### config.mk
export PLATFORM = ihp-sg13g2
export DESIGN_NAME = cmp_sched_flat
export DESIGN_NICKNAME = d
export VERILOG_FILES = /design/src/rtl/cmp_sched_pkg.sv /design/src/rtl/cmp_sched_if.sv /design/src/rtl/signed_ge_cmp.sv /design/src/rtl/cmp_sched.sv /design/src/flat_wrapper.sv
export SDC_FILE = /design/constraint.sdc
export NUM_CORES = 1
export LEC_CHECK = 0
export BUFFER_PORTS_ARGS = -buffer_cell sg13g2_buf_2
export CORE_ASPECT_RATIO = 0.8
export CORE_MARGIN = 22
export CORE_UTILIZATION = 55
export DETAILED_ROUTE_END_ITERATION = 16
export PLACE_DENSITY = 0.85
export SETUP_SLACK_MARGIN = 0.05
export SLEW_MARGIN = 15
export SYNTH_ARGS = -nofsm -noshare
export SYNTH_HDL_FRONTEND = slang
export SYNTH_SLANG_ARGS = --single-unit
### constraint.sdc
create_clock -name clk -period 3.47 [get_ports clk]
set_input_delay 0.5205 -clock clk [delete_from_list [all_inputs] [get_ports clk]]
set_output_delay 0.5205 -clock clk [all_outputs]
set_load 0.005 [all_outputs]
### src/rtl/cmp_sched_pkg.sv
// Shared definitions for the two-requester signed compare scheduler:
// default operand width, operation encodings and result decode.
package cmp_sched_pkg;

  localparam int unsigned DefaultW = 32;

  typedef enum logic [1:0] {
    OP_GE = 2'b00,
    OP_LT = 2'b01,
    OP_EQ = 2'b10,
    OP_NE = 2'b11
  } op_e;

  function automatic logic op_result(op_e op, logic ge, logic eq);
    logic r;
    r = 1'b0;
    unique case (op)
      OP_GE: r = ge;
      OP_LT: r = ~ge;
      OP_EQ: r = eq;
      OP_NE: r = ~eq;
    endcase
    return r;
  endfunction

endpackage

### src/rtl/cmp_sched_if.sv
// Request/grant/response bundle between the two requesters and cmp_sched.
interface cmp_sched_if
  import cmp_sched_pkg::*;
#(
  parameter int unsigned W = DefaultW
);

  logic         flush;
  logic         req0;
  logic         req1;
  logic [W-1:0] a0;
  logic [W-1:0] b0;
  logic [W-1:0] a1;
  logic [W-1:0] b1;
  logic [1:0]   op0;
  logic [1:0]   op1;
  logic         gnt0;
  logic         gnt1;
  logic         rsp_valid0;
  logic         rsp_valid1;
  logic         rsp_c;

  modport master (
    output flush, req0, req1, a0, b0, a1, b1, op0, op1,
    input  gnt0, gnt1, rsp_valid0, rsp_valid1, rsp_c
  );

  modport slave (
    input  flush, req0, req1, a0, b0, a1, b1, op0, op1,
    output gnt0, gnt1, rsp_valid0, rsp_valid1, rsp_c
  );

endinterface

### src/rtl/signed_ge_cmp.sv
// Combinational two's complement comparator producing A>=B and A==B.
module signed_ge_cmp
  import cmp_sched_pkg::*;
#(
  parameter int unsigned W = DefaultW
) (
  input  logic [W-1:0] A,
  input  logic [W-1:0] B,
  output logic         ge,
  output logic         eq
);

  always_comb begin
    eq = (A == B);
    // Differing signs: the non-negative operand is the larger one.
    if (A[W-1] != B[W-1]) begin
      ge = ~A[W-1];
    end else begin
      ge = (A[W-2:0] >= B[W-2:0]);
    end
  end

endmodule

### src/rtl/cmp_sched.sv
// Round-robin arbiter for two requesters feeding a 2-stage signed compare pipe;
// results return to the owning requester exactly two cycles after grant.
module cmp_sched
  import cmp_sched_pkg::*;
#(
  parameter int unsigned W = DefaultW
) (
  input  logic       clk,
  input  logic       reset,
  cmp_sched_if.slave bus
);

  logic         w_gnt0, w_gnt1, w_gnt;
  logic         w_ge, w_eq, w_res;
  logic         r_ptr;
  logic         r_s1_valid, r_s1_id;
  logic [W-1:0] r_s1_a, r_s1_b;
  op_e          r_s1_op;
  logic         r_s2_valid, r_s2_id, r_s2_c;

  // r_ptr == 1 means requester 1 has priority on a tie.
  always_comb begin
    w_gnt0 = 1'b0;
    w_gnt1 = 1'b0;
    if (reset && !bus.flush) begin
      w_gnt0 = bus.req0 && (!bus.req1 || !r_ptr);
      w_gnt1 = bus.req1 && (!bus.req0 || r_ptr);
    end
  end

  assign w_gnt = w_gnt0 | w_gnt1;

  always_ff @(posedge clk) begin
    if (!reset) begin
      r_ptr      <= 1'b0;
      r_s1_valid <= 1'b0;
      r_s1_id    <= 1'b0;
      r_s2_valid <= 1'b0;
      r_s2_id    <= 1'b0;
      r_s2_c     <= 1'b0;
    end else begin
      if (w_gnt) begin
        r_ptr   <= w_gnt0;
        r_s1_id <= w_gnt1;
      end
      r_s1_valid <= w_gnt;
      r_s2_valid <= r_s1_valid && !bus.flush;
      r_s2_id    <= r_s1_id;
      r_s2_c     <= r_s1_valid && !bus.flush && w_res;
    end
  end

  // Operands only move on a grant, so idle-port inputs never reach the pipe.
  always_ff @(posedge clk) begin
    if (w_gnt) begin
      r_s1_a  <= w_gnt1 ? bus.a1 : bus.a0;
      r_s1_b  <= w_gnt1 ? bus.b1 : bus.b0;
      r_s1_op <= op_e'(w_gnt1 ? bus.op1 : bus.op0);
    end
  end

  signed_ge_cmp #(
    .W (W)
  ) u_cmp (
    .A  (r_s1_a),
    .B  (r_s1_b),
    .ge (w_ge),
    .eq (w_eq)
  );

  assign w_res = op_result(r_s1_op, w_ge, w_eq);

  assign bus.gnt0       = w_gnt0;
  assign bus.gnt1       = w_gnt1;
  assign bus.rsp_valid0 = r_s2_valid && !r_s2_id;
  assign bus.rsp_valid1 = r_s2_valid && r_s2_id;
  assign bus.rsp_c      = r_s2_c;

endmodule

### src/flat_wrapper.sv
// flat-port wrapper written by rule: the top's interface ports become plain ports
module cmp_sched_flat import cmp_sched_pkg::*;
#(
  parameter int unsigned W = DefaultW
)
  (clk, reset, bus_flush, bus_req0, bus_req1, bus_a0, bus_b0, bus_a1, bus_b1, bus_op0, bus_op1, bus_gnt0, bus_gnt1, bus_rsp_valid0, bus_rsp_valid1, bus_rsp_c);
  cmp_sched_if #(.W(W)) bus_i ();
  input  logic clk;
  input  logic reset;
  input wire logic [$bits(bus_i.flush)-1:0] bus_flush;
  input wire logic [$bits(bus_i.req0)-1:0] bus_req0;
  input wire logic [$bits(bus_i.req1)-1:0] bus_req1;
  input wire logic [$bits(bus_i.a0)-1:0] bus_a0;
  input wire logic [$bits(bus_i.b0)-1:0] bus_b0;
  input wire logic [$bits(bus_i.a1)-1:0] bus_a1;
  input wire logic [$bits(bus_i.b1)-1:0] bus_b1;
  input wire logic [$bits(bus_i.op0)-1:0] bus_op0;
  input wire logic [$bits(bus_i.op1)-1:0] bus_op1;
  output wire logic [$bits(bus_i.gnt0)-1:0] bus_gnt0;
  output wire logic [$bits(bus_i.gnt1)-1:0] bus_gnt1;
  output wire logic [$bits(bus_i.rsp_valid0)-1:0] bus_rsp_valid0;
  output wire logic [$bits(bus_i.rsp_valid1)-1:0] bus_rsp_valid1;
  output wire logic [$bits(bus_i.rsp_c)-1:0] bus_rsp_c;
  assign bus_i.flush = bus_flush;
  assign bus_i.req0 = bus_req0;
  assign bus_i.req1 = bus_req1;
  assign bus_i.a0 = bus_a0;
  assign bus_i.b0 = bus_b0;
  assign bus_i.a1 = bus_a1;
  assign bus_i.b1 = bus_b1;
  assign bus_i.op0 = bus_op0;
  assign bus_i.op1 = bus_op1;
  assign bus_gnt0 = bus_i.gnt0;
  assign bus_gnt1 = bus_i.gnt1;
  assign bus_rsp_valid0 = bus_i.rsp_valid0;
  assign bus_rsp_valid1 = bus_i.rsp_valid1;
  assign bus_rsp_c = bus_i.rsp_c;
  cmp_sched #(.W(W)) u_core (.clk(clk), .reset(reset), .bus(bus_i));
endmodule
## Yosys cells after proc, flatten, opt, wreduce, memory -nomap -nowiden

Cells that the tools add are included.

- Logic and storage cells: 41
- Register bits after elaboration: 72
- Input bits: 137
- Output and inout port bits: 5

- Magnitude comparators: 1
- Reduce and logical (&&, ||, !) cells: 15
- Muxes and demuxes: 7
- Equality and inequality tests: 5
- Bitwise gates (word level): 4

Operators with widths:

| cell | number |
|---|---|
| 32-bit 2-to-1 mux | 2 |
| 32-bit == test | 1 |
| 31-bit >= comparator | 1 |
| 1-bit logical AND | 7 |
| 1-bit zero test | 5 |
| 2-bit == test (second input constant) | 2 |
| 1-bit one-hot mux with 4 select lines | 1 |
| 1-bit 2-to-1 mux | 3 |
| 1-bit inverter | 3 |
| 2-bit by 1-bit == test with 1-bit output (second input constant) | 1 |
| 2-bit zero test | 1 |
| 1-bit logical OR | 2 |
| 2-bit 2-to-1 mux | 1 |
| 1-bit inequality test | 1 |
| 1-bit bitwise OR | 1 |

## Logic depth before layout (Yosys ltp)

Gate-level depths: netlist (run 1).

- Word-level depth: 5
- Mapped depth: 8
- Mapped depth without buffers: 8

## Hierarchy

From an unflattened synthesis (run 1), not the netlist that was laid out.

- Cells, all modules: 518
- Area total of the unflattened synthesis: 7766.8 µm²

By module, submodules not included:

| module | instances | sequential area each (µm²) | area an instance (µm²) | cells each |
|---|---|---|---|---|
| cmp_sched | 1 | 3527.2 | 6427.7 | 389 |
| signed_ge_cmp | 1 | 0.0 | 1339.0 | 129 |

## Worst setup path before layout (run 1)

OpenSTA, ideal clock, no wires.

- Path type: input -> output
- From: input port reset
- To: output port bus_gnt1
- Arrival: 0.991 ns
- Stages: 4
- Path buffers: 2
- Path slack: 1.958 ns
- Required time: 2.949 ns
- Path through: nor2b_1 -> and3_1 -> buf_2 -> buf_2

- Cells in the longest elaborated chain, start to end: 2

Ends and longest elaborated chain:

| element | RTL line | RTL |
|---|---|---|
| start: declaration | flat_wrapper.sv:9 | `input logic reset;` |
| 1-bit logical AND | cmp_sched.sv:25 | `if (reset && !bus.flush) begin` |
| 1-bit 2-to-1 mux | cmp_sched.sv:25 |  |
| end: declaration | flat_wrapper.sv:20 | `output wire logic [$bits(bus_i.gnt1)-1:0] bus_gnt1;` |

Every way passes these cells.

## Final worst setup path (run 1)

- From: input port reset
- To: register u_core.r_s1_b[26]

- Cells in the longest elaborated chain, start to end: 3
- Elaborated cells on any way between the ends: 5
- Classes of those cells: mux: 3; bitwise: 1; reduce/logical: 1

Ends and longest elaborated chain:

| element | RTL line | RTL |
|---|---|---|
| 1-bit logical AND * | cmp_sched.sv:25 |  |
| 1-bit 2-to-1 mux | cmp_sched.sv:25 |  |
| 32-bit 2-to-1 mux / 1-bit bitwise OR (equally long branches) | cmp_sched.sv:57, cmp_sched.sv:31 |  |
| end signal: assignment | cmp_sched.sv:57 | `r_s1_b <= w_gnt1 ? bus.b1 : bus.b0;` |
| end: declaration | cmp_sched.sv:17 | `logic [W-1:0] r_s1_a, r_s1_b;` |

Every way passes the cells marked *; elsewhere a longest branch is shown, timed or not.
A chain may end at the register's enable or synchronous reset.

==> results of run 1 <==
kinds of logic after synthesis:
group | count (synthesis) | share of synthesized area, %
buffers and inverters | 44 | 4.26
other | 1 | 0.0946
AND/OR/NAND/NOR | 212 | 24.5
XOR/XNOR | 18 | 3.41
multiplexers | 21 | 4.97
flip-flops | 72 | 46.0
AO/OA/AOI/OAI | 139 | 16.9
worst max-delay path: stages:
cell and delay (ns):
buf_2 0.06, nor2b_1 0.17, and3_1 0.30, inv_1 0.17, buf_1 0.17, buf_1 0.15, buf_1 0.17, buf_1 0.18
a21oi_1 0.12, o21ai_1 0.06
routing by layer:
metal | GRT usage (%) | vias up | wire length (um)
Metal1 | - | 2197 | -
Metal2 | 22.7 | 1717 | 9430
Metal5 | 0 | - | 24
Metal3 | 14.7 | 86 | 7860
Metal4 | 0.443 | 2 | 451
report_power, final:
group	switching (W)	internal (W)	total, W
registers	0.0000736	0.00128	0.00135
logic	0.000174	0.000185	0.000359
clock network	0.000228	0.000354	0.000583
synth_stat cells, types with 2 or more instances:
cell	count	area, um^2
nand3b_1	4	50.8
o21ai_1	74	671
a21oi_1	57	517
and2_1	52	472
a22oi_1	3	32.5
nor2_1	6	43.5
nor3_1	5	45.4
nor2b_1	17	154
nand2_1	69	501
nor4_1	5	54.4
or4_1	3	43.5
inv_1	17	92.5
xor2_1	11	160
buf_2	12	109
dfrbpq_1	72	3530
nand3_1	2	18.1
nand4_1	9	98.0
a221oi_1	4	58.1
nor2_2	2	21.8
nand2b_1	32	290
nand2b_2	2	29.0
buf_1	14	102
mux2_1	21	381
xnor2_1	7	102
how the worst max path moves through the flow:
stage	start	endpoint	slack [ns]	depth (start not counted)
global route	reset	u_core.r_s1_a[25]	1.49	10
finish	reset	u_core.r_s1_b[26]	1.60	10
global placement	reset	u_core.r_s1_b[29]	1.39	10
detailed placement	reset	u_core.r_s1_b[29]	1.29	10
CTS	reset	u_core.r_s1_b[29]	1.64	10
floorplan	reset	bus_gnt1	1.96	4
registers in the layout (all words and copies together), names as in the netlist:
signal / count
u_core.r_s1_id: 1
u_core.r_s2_id: 1
u_core.r_ptr: 1
u_core.r_s1_op: 2
u_core.r_s1_a: 32
u_core.r_s1_valid: 1
u_core.bus.rsp_c: 1
u_core.r_s2_valid: 1
u_core.r_s1_b: 32
metrics by stage:
stage,cells,total power [W],util [%],instance area (um^2),worst slack (ns)
6_report,755,0.00229,74.1,9940,1.60
3_5_place_dp,730,0.00171,70.8,9510,1.29
4_1_cts,755,0.00230,74.1,9940,1.64
5_1_grt,755,0.00238,74.1,9940,1.49
3_3_place_gp,730,0.00169,70.8,9510,1.39
2_1_floorplan,578,0.00158,-,8190,1.96
cell type report:
type	count	area, um^2	area share [%]
multi-input cells	390	3810	38.3
flip-flops and latches	72	3530	35.5
repair buffers	179	1550	15.6
tie cells	72	523	5.25
clock buffers	17	392	3.94
inverters	17	92.5	0.930
clock inverters	8	43.5	0.438
==> impl_metrics.yaml, run 1 <==
status:
  status: "finished, violations left"
  violations: "max-fanout violations"
grt:
  grt_usage_pct: 9.20
  grt_max_degree: 17
  antenna_found_initial: 0
  overflow: 0
  first_global_vias: 4256
  grt_pass1_wl_um: 27200
die:
  die_x_um: 176
  top_level_ports: 142
  die_height_um: 150
  coreArea_mm2: 0.0134
  num_tap_cells: 0
  fp-row-count: 27
  dieArea_mm2: 0.0263
  start_util_pct: 57.2
cts:
  cts_buffers: 17
  post_cts_resize_count: 0
  cts_sinks: 72
  cts_tree: "done"
  insertion_delay_ns: 0.33
  clockBufferDepth: 2
  post_cts.repair.setup_buffers: 0
  hold_buffers: 0
  cts_max_level: 4
  clk_pin_slew_ns: 0.03
  cts-root-buf: "buf_4"
sta:
  whs_ns: 0.280
  hold_violations: 0
  rsz0062_at_grt: "false"
  finalMaxSlewViolations: 0
  fin_setup_tns_ns: 0
  max_slew.worst_pin.slew_ns: 0.278
  period_share_pct: 53.8
  drv_fanout: 1
  relSlewSlack_pct: 88.9
  final-setup-viol-count: 0
  max_freq_mhz: 536
  period_needed_ns: 1.87
  clock_skew_ns: 0.00334
yosys:
  syn_inst: 507
  synth_seq_cells: 72
  synth_area_per_cell_um2: 15.1
  syn-cell-area_mm2: 0.00767
  ys_types: 31
  yosysSeqAreaShare_pct: 46.0
  yosysWarnings: 1
  ys.flop_type: "dfrbpq_1"
layout:
  syn_to_final_growth_pct: 29.6
  drive_above_1_share_pct: 21.9
  fin_nets: 886
  final_cell_mix: "buf_2, o21ai_1, dfrbpq_1, tiehi, nand2_1"
  diodes: 0
  layout_commonest_cell: "buf_2"
  nFillCells: 622
detailed_routing:
  via_per_inst: 5.30
  num_vias: 4002
  firstDrtPassIters: 4
  ant_nets: 0
  drtIter0Drc: 196
  drc: 0
  drt_wl_total_um: 17800
  routedWlPerCell_um: 23.5
place:
  gp_congestion: 0.615
  io_buffers: 141
  place_hpwl_um: 14800
job:
  maxCapViolations: 0
power:
  p_leak_nw: 282
  ir_drop_mv: 4.30
  power_density_mw_per_mm2: 230
worst_setup_path:
  worst_ep_arrival_time_ns: 2.08
  crit_type: "in -> reg"
  endpoint_kind: "register"
  r2r_setup_slack_ns: 1.72
  worst_setup_path_start_kind: "input pin"
  crit-reg2reg-launch: "u_core.r_ptr"
  cp.required_ns: 3.68
  r2r-end: "u_core.r_s1_b[29]"
  worst_r2r_path_depth: 9
  path_max_fanout: 8
min_path:
  hold_class: "reg -> reg"
  hold_end: "u_core.r_s2_id"
  min-delay-start: "u_core.r_s1_id"
  hold_depth: 2
Note: power is estimated with default switching activity, not from simulation.
==> inputs of run 2 (changes only) <==
ABC_AREA = 1   (was unset)
CORE_UTILIZATION = 53   (was 55)
PLACE_DENSITY = 0.83   (was 0.85)
clock period = 1.9 ns   (was 3.47 ns; I/O delays follow)
==> run 2 against run 1 <==
Against the previous run:
- the flow still finishes with violations (max-fanout violations)
- sequential share of layout area grew 1.1 points
- first-iteration DRC count grew 11%
- critical path type is now reg -> out
- critical endpoint is now bus_gnt1
- global-route usage shrank 0.33 points
- synthesized area shrank 4.4%
==> impl_metrics.yaml, run 2 <==
sta:
  rsz0062_at_grt: "false"
  max_freq_mhz: 730
  period_needed_ns: 1.37
  max_slew.worst_pin.slew_ns: 0.218
  clock_skew_ns: 0.00332
  finalMaxSlewViolations: 0
  final-setup-viol-count: 0
  worst_slack_ns: 0.531
  fin_setup_tns_ns: 0
  drv_fanout: 1
  hold_violations: 0
  period_share_pct: 72.1
  relSlewSlack_pct: 91.3
cts:
  post_cts.repair.setup_buffers: 0
  post_cts_resize_count: 0
  clk_pin_slew_ns: 0.03
  hold_buffers: 0
  insertion_delay_ns: 0.33
  cts_max_level: 4
  cts_buffers: 17
  cts-root-buf: "buf_4"
  cts_tree: "done"
  cts_sinks: 72
  clockBufferDepth: 2
worst_setup_path:
  path_delay_family: "buffers and inverters"
  path_max_fanout: 8
  cp_num_cells: 6
  critPathSlowestCell: "dfrbpq_1"
  crit_path_start: "u_core.r_ptr"
  worstPathCellList: "nand2_1, o21ai_1, nand2_1, inv_2, buf_1, buf_2"
  crit-reg2reg-launch: "u_core.r_ptr"
  endpoint_kind: "primary output"
  worst_r2r_path_depth: 9
  crit_type: "reg -> out"
  cpMostUsedCell: "nand2_1"
  worst_setup_path_start_kind: "register"
  cp.required_ns: 1.62
  critPathMaxStageDelay_ns: 0.19
  worst-path-buf-inv: 3
  worst_ep_arrival_time_ns: 1.08
place:
  io_buffers: 141
  place_area_mm2: 0.00920
  gp_congestion: 0.578
  post-place-ws_ns: 0.393
  place_hpwl_um: 14400
min_path:
  min-delay-start: "bus_a0[30]"
  hold_class: "in -> reg"
  hold_depth: 3
power:
  clkPwrFrac_pct: 24.5
  ir_drop_mv: 7.65
  power_density_mw_per_mm2: 447
  comb_power_share_pct: 18.5
  p_leak_nw: 292
  p_sw_w: 0.000966
  switching_share_pct: 22.5
  internal-power_w: 0.00333
  sequentialPowerShare_pct: 56.9
detailed_routing:
  num_vias: 4010
  drtIter0Drc: 218
  drc: 0
  dr_wl_metal4_um: 303
  firstDrtPassIters: 4
  routedWlPerCell_um: 22.3
  drt_wl_total_um: 17000
  wl_metal2_um: 9050
  wl_metal3_um: 7590
  via_per_inst: 5.27
  ant_nets: 0
status:
  violations: "max-fanout violations"
  status: "finished, violations left"
yosys:
  yosysSeqAreaShare_pct: 48.1
  synth_seq_cells: 72
  yosysWarnings: 1
  ys.flop_type: "dfrbpq_1"
  synth_top_cell_area_share_pct: 48.1
  synthTopCellsByArea: "dfrbpq_1, a22oi_1, a21oi_1"
  synth_area_leader_cell: "dfrbpq_1"
  ys_types: 31
  synth_area_per_cell_um2: 14.4
  yosysMostFrequentCell: "nand2_1"
  syn-cell-area_mm2: 0.00734
  synthTopCellsByCount: "nand2_1, a22oi_1, a21oi_1"
  syn_inst: 511
die:
  coreArea_mm2: 0.0134
  start_util_pct: 54.9
  die_height_um: 149
  dieArea_mm2: 0.0262
  num_tap_cells: 0
  die_x_um: 176
  top_level_ports: 142
  fp-row-count: 27
grt:
  antenna_found_initial: 0
  first_global_vias: 4127
  grt_max_degree: 17
  grt_pass1_wl_um: 26100
  grt_usage_pct: 8.87
  overflow: 0
layout:
  drive_above_1_share_pct: 27.6
  fin_nets: 892
  syn_to_final_growth_pct: 31.3
  nFillCells: 660
  design_area_mm2: 0.00963
  layout_commonest_cell: "buf_2"
  largest_registers: "u_core.r_s1_a (32), u_core.r_s1_b (32), u_core.r_s1_op (2)"
  final_cell_mix: "buf_2, inv_1, nand2_1"
  diodes: 0
job:
  maxCapViolations: 0
==> run 2: changes by cell type after synthesis, sizes merged, moves of 5 or more <==
cell	delta
a21oi	+17
nor2	+28
nor2b	-16
nand4	-8
xnor2	-7
a22oi	+74
mux2	-21
nand3	+5
nand2	+32
inv	+65
nand2b	-31
xor2	-10
o21ai	-68
and2	-52
==> run 2: worst min-delay path, stage by stage <==
cell and delay (ns):
buf_2 0.06, nand2_1 0.03, a22oi_1 0.05
==> run 2: cell type report <==
type,count,area (um^2),area share (%)
clock buffer,17,392,4.07
inverter,82,490,5.09
multi-input combinational,326,3060,31.8
sequential,72,3530,36.6
tie,72,523,5.42
timing repair buffer,184,1600,16.6
clock inverter,8,43.5,0.452
==> run 2: worst paths after layout <==
kind,to,slack (ns)
worst max-delay path,bus_gnt1,0.53
worst min-delay path,u_core.r_s1_a[30],0.13
worst max register to register,u_core.r_s1_a[23],0.56
worst min register to register,u_core.r_s2_id,0.27
==> run 2: cells by family after synthesis <==
kind of cell | after synthesis | synth area share, %
and+or+nand+nor | 166 | 19.7
xor gates and xnor gates | 1 | 0.198
other | 1 | 0.0990
buffers and inverters | 112 | 10.1
DFF | 72 | 48.1
AOI/OAI and AO/OA | 159 | 21.8
==> run 2: per-stage QoR <==
step | std cells | utilization (%) | hold WS [ns] | power [W]
after global routing | 761 | 72.0 | 0.0971 | 0.00451
after CTS | 761 | 72.0 | 0.110 | 0.00433
after floorplan | 582 | - | 0.251 | 0.00300
final | 761 | 72.0 | 0.129 | 0.00430
after detailed placement | 736 | 68.8 | 0.268 | 0.00325
after global placement | 736 | 68.8 | 0.280 | 0.00321
==> run 2: power by group through the flow <==
stage	sequential, W	clock [W]	combinational (W)
2_1_floorplan	0.00244	0	0.000562
3_3_place_gp	0.00246	0	0.000756
3_5_place_dp	0.00247	0	0.000788
4_1_cts	0.00245	0.00108	0.000794
5_1_grt	0.00247	0.00115	0.000893
6_report	0.00245	0.00106	0.000796
==> run 2: metal layers <==
layer	up-vias	share of wire [%]	track usage, %
Metal1	2201	-	-
Metal2	1729	53	22.7
Metal3	73	45	13.9
Metal4	7	1.8	0
Metal5	-	0.31	0
==> inputs of run 3 (changes only) <==
ABC_AREA = 0   (was 1)
PLACE_DENSITY = 0.82   (was 0.83)
clock period = 1.32 ns   (was 1.9 ns; I/O delays follow)
==> run 3 against run 2 <==
Against the previous run:
- the run still ends with max-fanout violations unresolved
- first-iteration DRC count shrank 25%
- clock power up 43%
- sequential power increased by 45%
- routed wire length increased by 7.7%
- largest cell class is now multi-input combinational cells
- largest power group unchanged
==> impl_metrics.yaml, run 3 (synthesized netlist as in run 1, its figures left out) <==
status:
  status: "finished, violations left"
  violations: "max-fanout violations"
layout:
  largest_registers: "u_core.r_s1_a (32), u_core.r_s1_b (32), u_core.r_s1_op (2)"
  layout_commonest_cell: "buf_2"
  drive_above_1_share_pct: 23.7
  nFillCells: 686
  syn_to_final_growth_pct: 32.8
  final_cell_mix: "buf_2, o21ai_1, tiehi"
  fin_nets: 907
  final-instance-count-excl-fill: 776
  final_util_pct: 71.6
  diodes: 0
detailed_routing:
  routedWlPerCell_um: 23.6
  ant_nets: 0
  via_per_inst: 5.33
  num_vias: 4136
  firstDrtPassIters: 5
  drc: 0
  drtIter0Drc: 163
  drt_wl_total_um: 18300
cts:
  cts_buffers: 17
  clk_pin_slew_ns: 0.03
  cts_tree: "done"
  clockBufferDepth: 2
  cts_max_level: 4
  cts_sinks: 72
  insertion_delay_ns: 0.33
  cts-root-buf: "buf_4"
grt:
  first_global_vias: 4277
  grt_pass1_wl_um: 28100
  groute.layer.metal3.usage_pct: 14.6
  grt_max_degree: 17
  busiest_layer: "Metal2"
  antenna_found_initial: 0
  overflow: 0
  grt_use_metal2_pct: 22.5
  use_metal4_pct: 0.0165
  grt_usage_pct: 9.08
die:
  start_util_pct: 53.9
  num_tap_cells: 0
  fp-row-count: 28
  die_x_um: 179
  dieArea_mm2: 0.0271
  die_height_um: 152
  coreArea_mm2: 0.0142
  top_level_ports: 142
sta:
  whs_ns: 0.0407
  max_freq_mhz: 793
  period_needed_ns: 1.26
  clock_skew_ns: 0.00817
  finalMaxSlewViolations: 0
  rsz0062_at_grt: "true"
  period_share_pct: 95.5
  relSlewSlack_pct: 90.2
  drv_fanout: 1
  fin_setup_tns_ns: 0
  max_slew.worst_pin.slew_ns: 0.247
  hold_violations: 0
  final-setup-viol-count: 0
worst_setup_path:
  worst_ep_arrival_time_ns: 1.48
  worst-path-buf-inv: 0
  path_max_fanout: 3
  critPathSlowestCell: "dfrbpq_1"
  path_delay_family: "simple AND/OR/NAND/NOR gates"
  cp.required_ns: 1.54
  crit_type: "reg -> reg"
  worstPathCellList: "nand2b_2, nand4_1, nor4_2, and2_2, nand4_1, nand4_1, nor2_2, mux2_1"
  cpMostUsedCell: "nand4_1"
  worst_setup_path_start_kind: "register"
  endpoint_kind: "register"
  critPathMaxStageDelay_ns: 0.20
power:
  clkPwrFrac_pct: 25.1
  ir_drop_mv: 13.7
  sequentialPowerShare_pct: 58.6
  internal-power_w: 0.00480
  p_leak_nw: 315
  comb_power_share_pct: 16.3
  p_sw_w: 0.00126
  switching_share_pct: 20.7
  power_density_mw_per_mm2: 594
place:
  place_inst: 744
  io_buffers: 141
  place_hpwl_um: 15800
  gp_congestion: 0.569
min_path:
  hold_class: "in -> reg"
job:
  maxCapViolations: 0
## run 3: cell count changes in the layout (fill, tap and decap cells not counted), moves of 23 or more
| cell | previous run | this run |
|---|---|---|
| a22oi_1 | 77 | 3 |
| o21ai_1 | 6 | 74 |
| inv_1 | 78 | 25 |
| and2_1 | 1 | 52 |
| nand2b_1 | 3 | 32 |
| nor2_1 | 32 | 6 |
| nand2_2 | 23 | 0 |
## run 3: metrics by stage
stage	setup slack (ns)	instance area (um^2)	total power (W)
after floorplan	0.167	8190	0.00416
after global placement	0.0725	9670	0.00447
after detailed placement	0.00288	9670	0.00453
after CTS	0.0466	10100	0.00606
after global routing	-0.0183	10200	0.00629
final	0.0595	10200	0.00605
## run 3: routing by layer
| metal | vias to the layer above | wire length (um) | part of all wire, % |
|---|---|---|---|
| Metal4 | 0 | 457 | 2.5 |
| Metal3 | 94 | 7950 | 43 |
| Metal5 | - | 0 | 0 |
| Metal2 | 1804 | 9880 | 54 |
| Metal1 | 2238 | - | - |
## run 3: power by group through the flow
stage / Sequential [W] / Combinational [W] / Clock (W)
final: 0.00355 / 0.000988 / 0.00152
after global routing: 0.00358 / 0.00110 / 0.00162
after CTS: 0.00355 / 0.000967 / 0.00154
after detailed placement: 0.00357 / 0.000958 / 0
after global placement: 0.00355 / 0.000922 / 0
after floorplan: 0.00350 / 0.000654 / 0
## run 3: worst register-to-register path, delay by kind of cell (launching register included)
kind	cells	stage delay, ns
and+or+nand+nor	7	0.83
DFF	1	0.20
muxes	1	0.12
## run 3: worst paths after layout
kind,from,to,slack [ns],cells past startpoint
min,reset,u_core.r_ptr,0.04,2
max,u_core.r_s1_a[30],u_core.bus.rsp_c,0.06,8
max reg2reg,u_core.r_s1_a[30],u_core.bus.rsp_c,0.06,8
min reg2reg,u_core.r_s1_id,u_core.r_s2_id,0.28,2
## run 3: repair_timing
item / 4_1_cts / 5_1_grt
hold buffers: 0 / 0
setup endpoints to repair: 2 / 5
gates resized for setup: 2 / 8
setup buffers: 1 / 6
pin swaps: 2 / 10
## run 3: area by class of cell
| cell class | instances | area [um^2] | area share (%) |
|---|---|---|---|
| Multi-Input combinational cell | 390 | 3820 | 37.5 |
| Sequential cell | 72 | 3530 | 34.7 |
| Timing Repair Buffer | 200 | 1790 | 17.5 |
| Tie cell | 72 | 523 | 5.13 |
| Clock buffer | 17 | 392 | 3.85 |
| Inverter | 17 | 92.5 | 0.908 |
| Clock inverter | 8 | 43.5 | 0.427 |
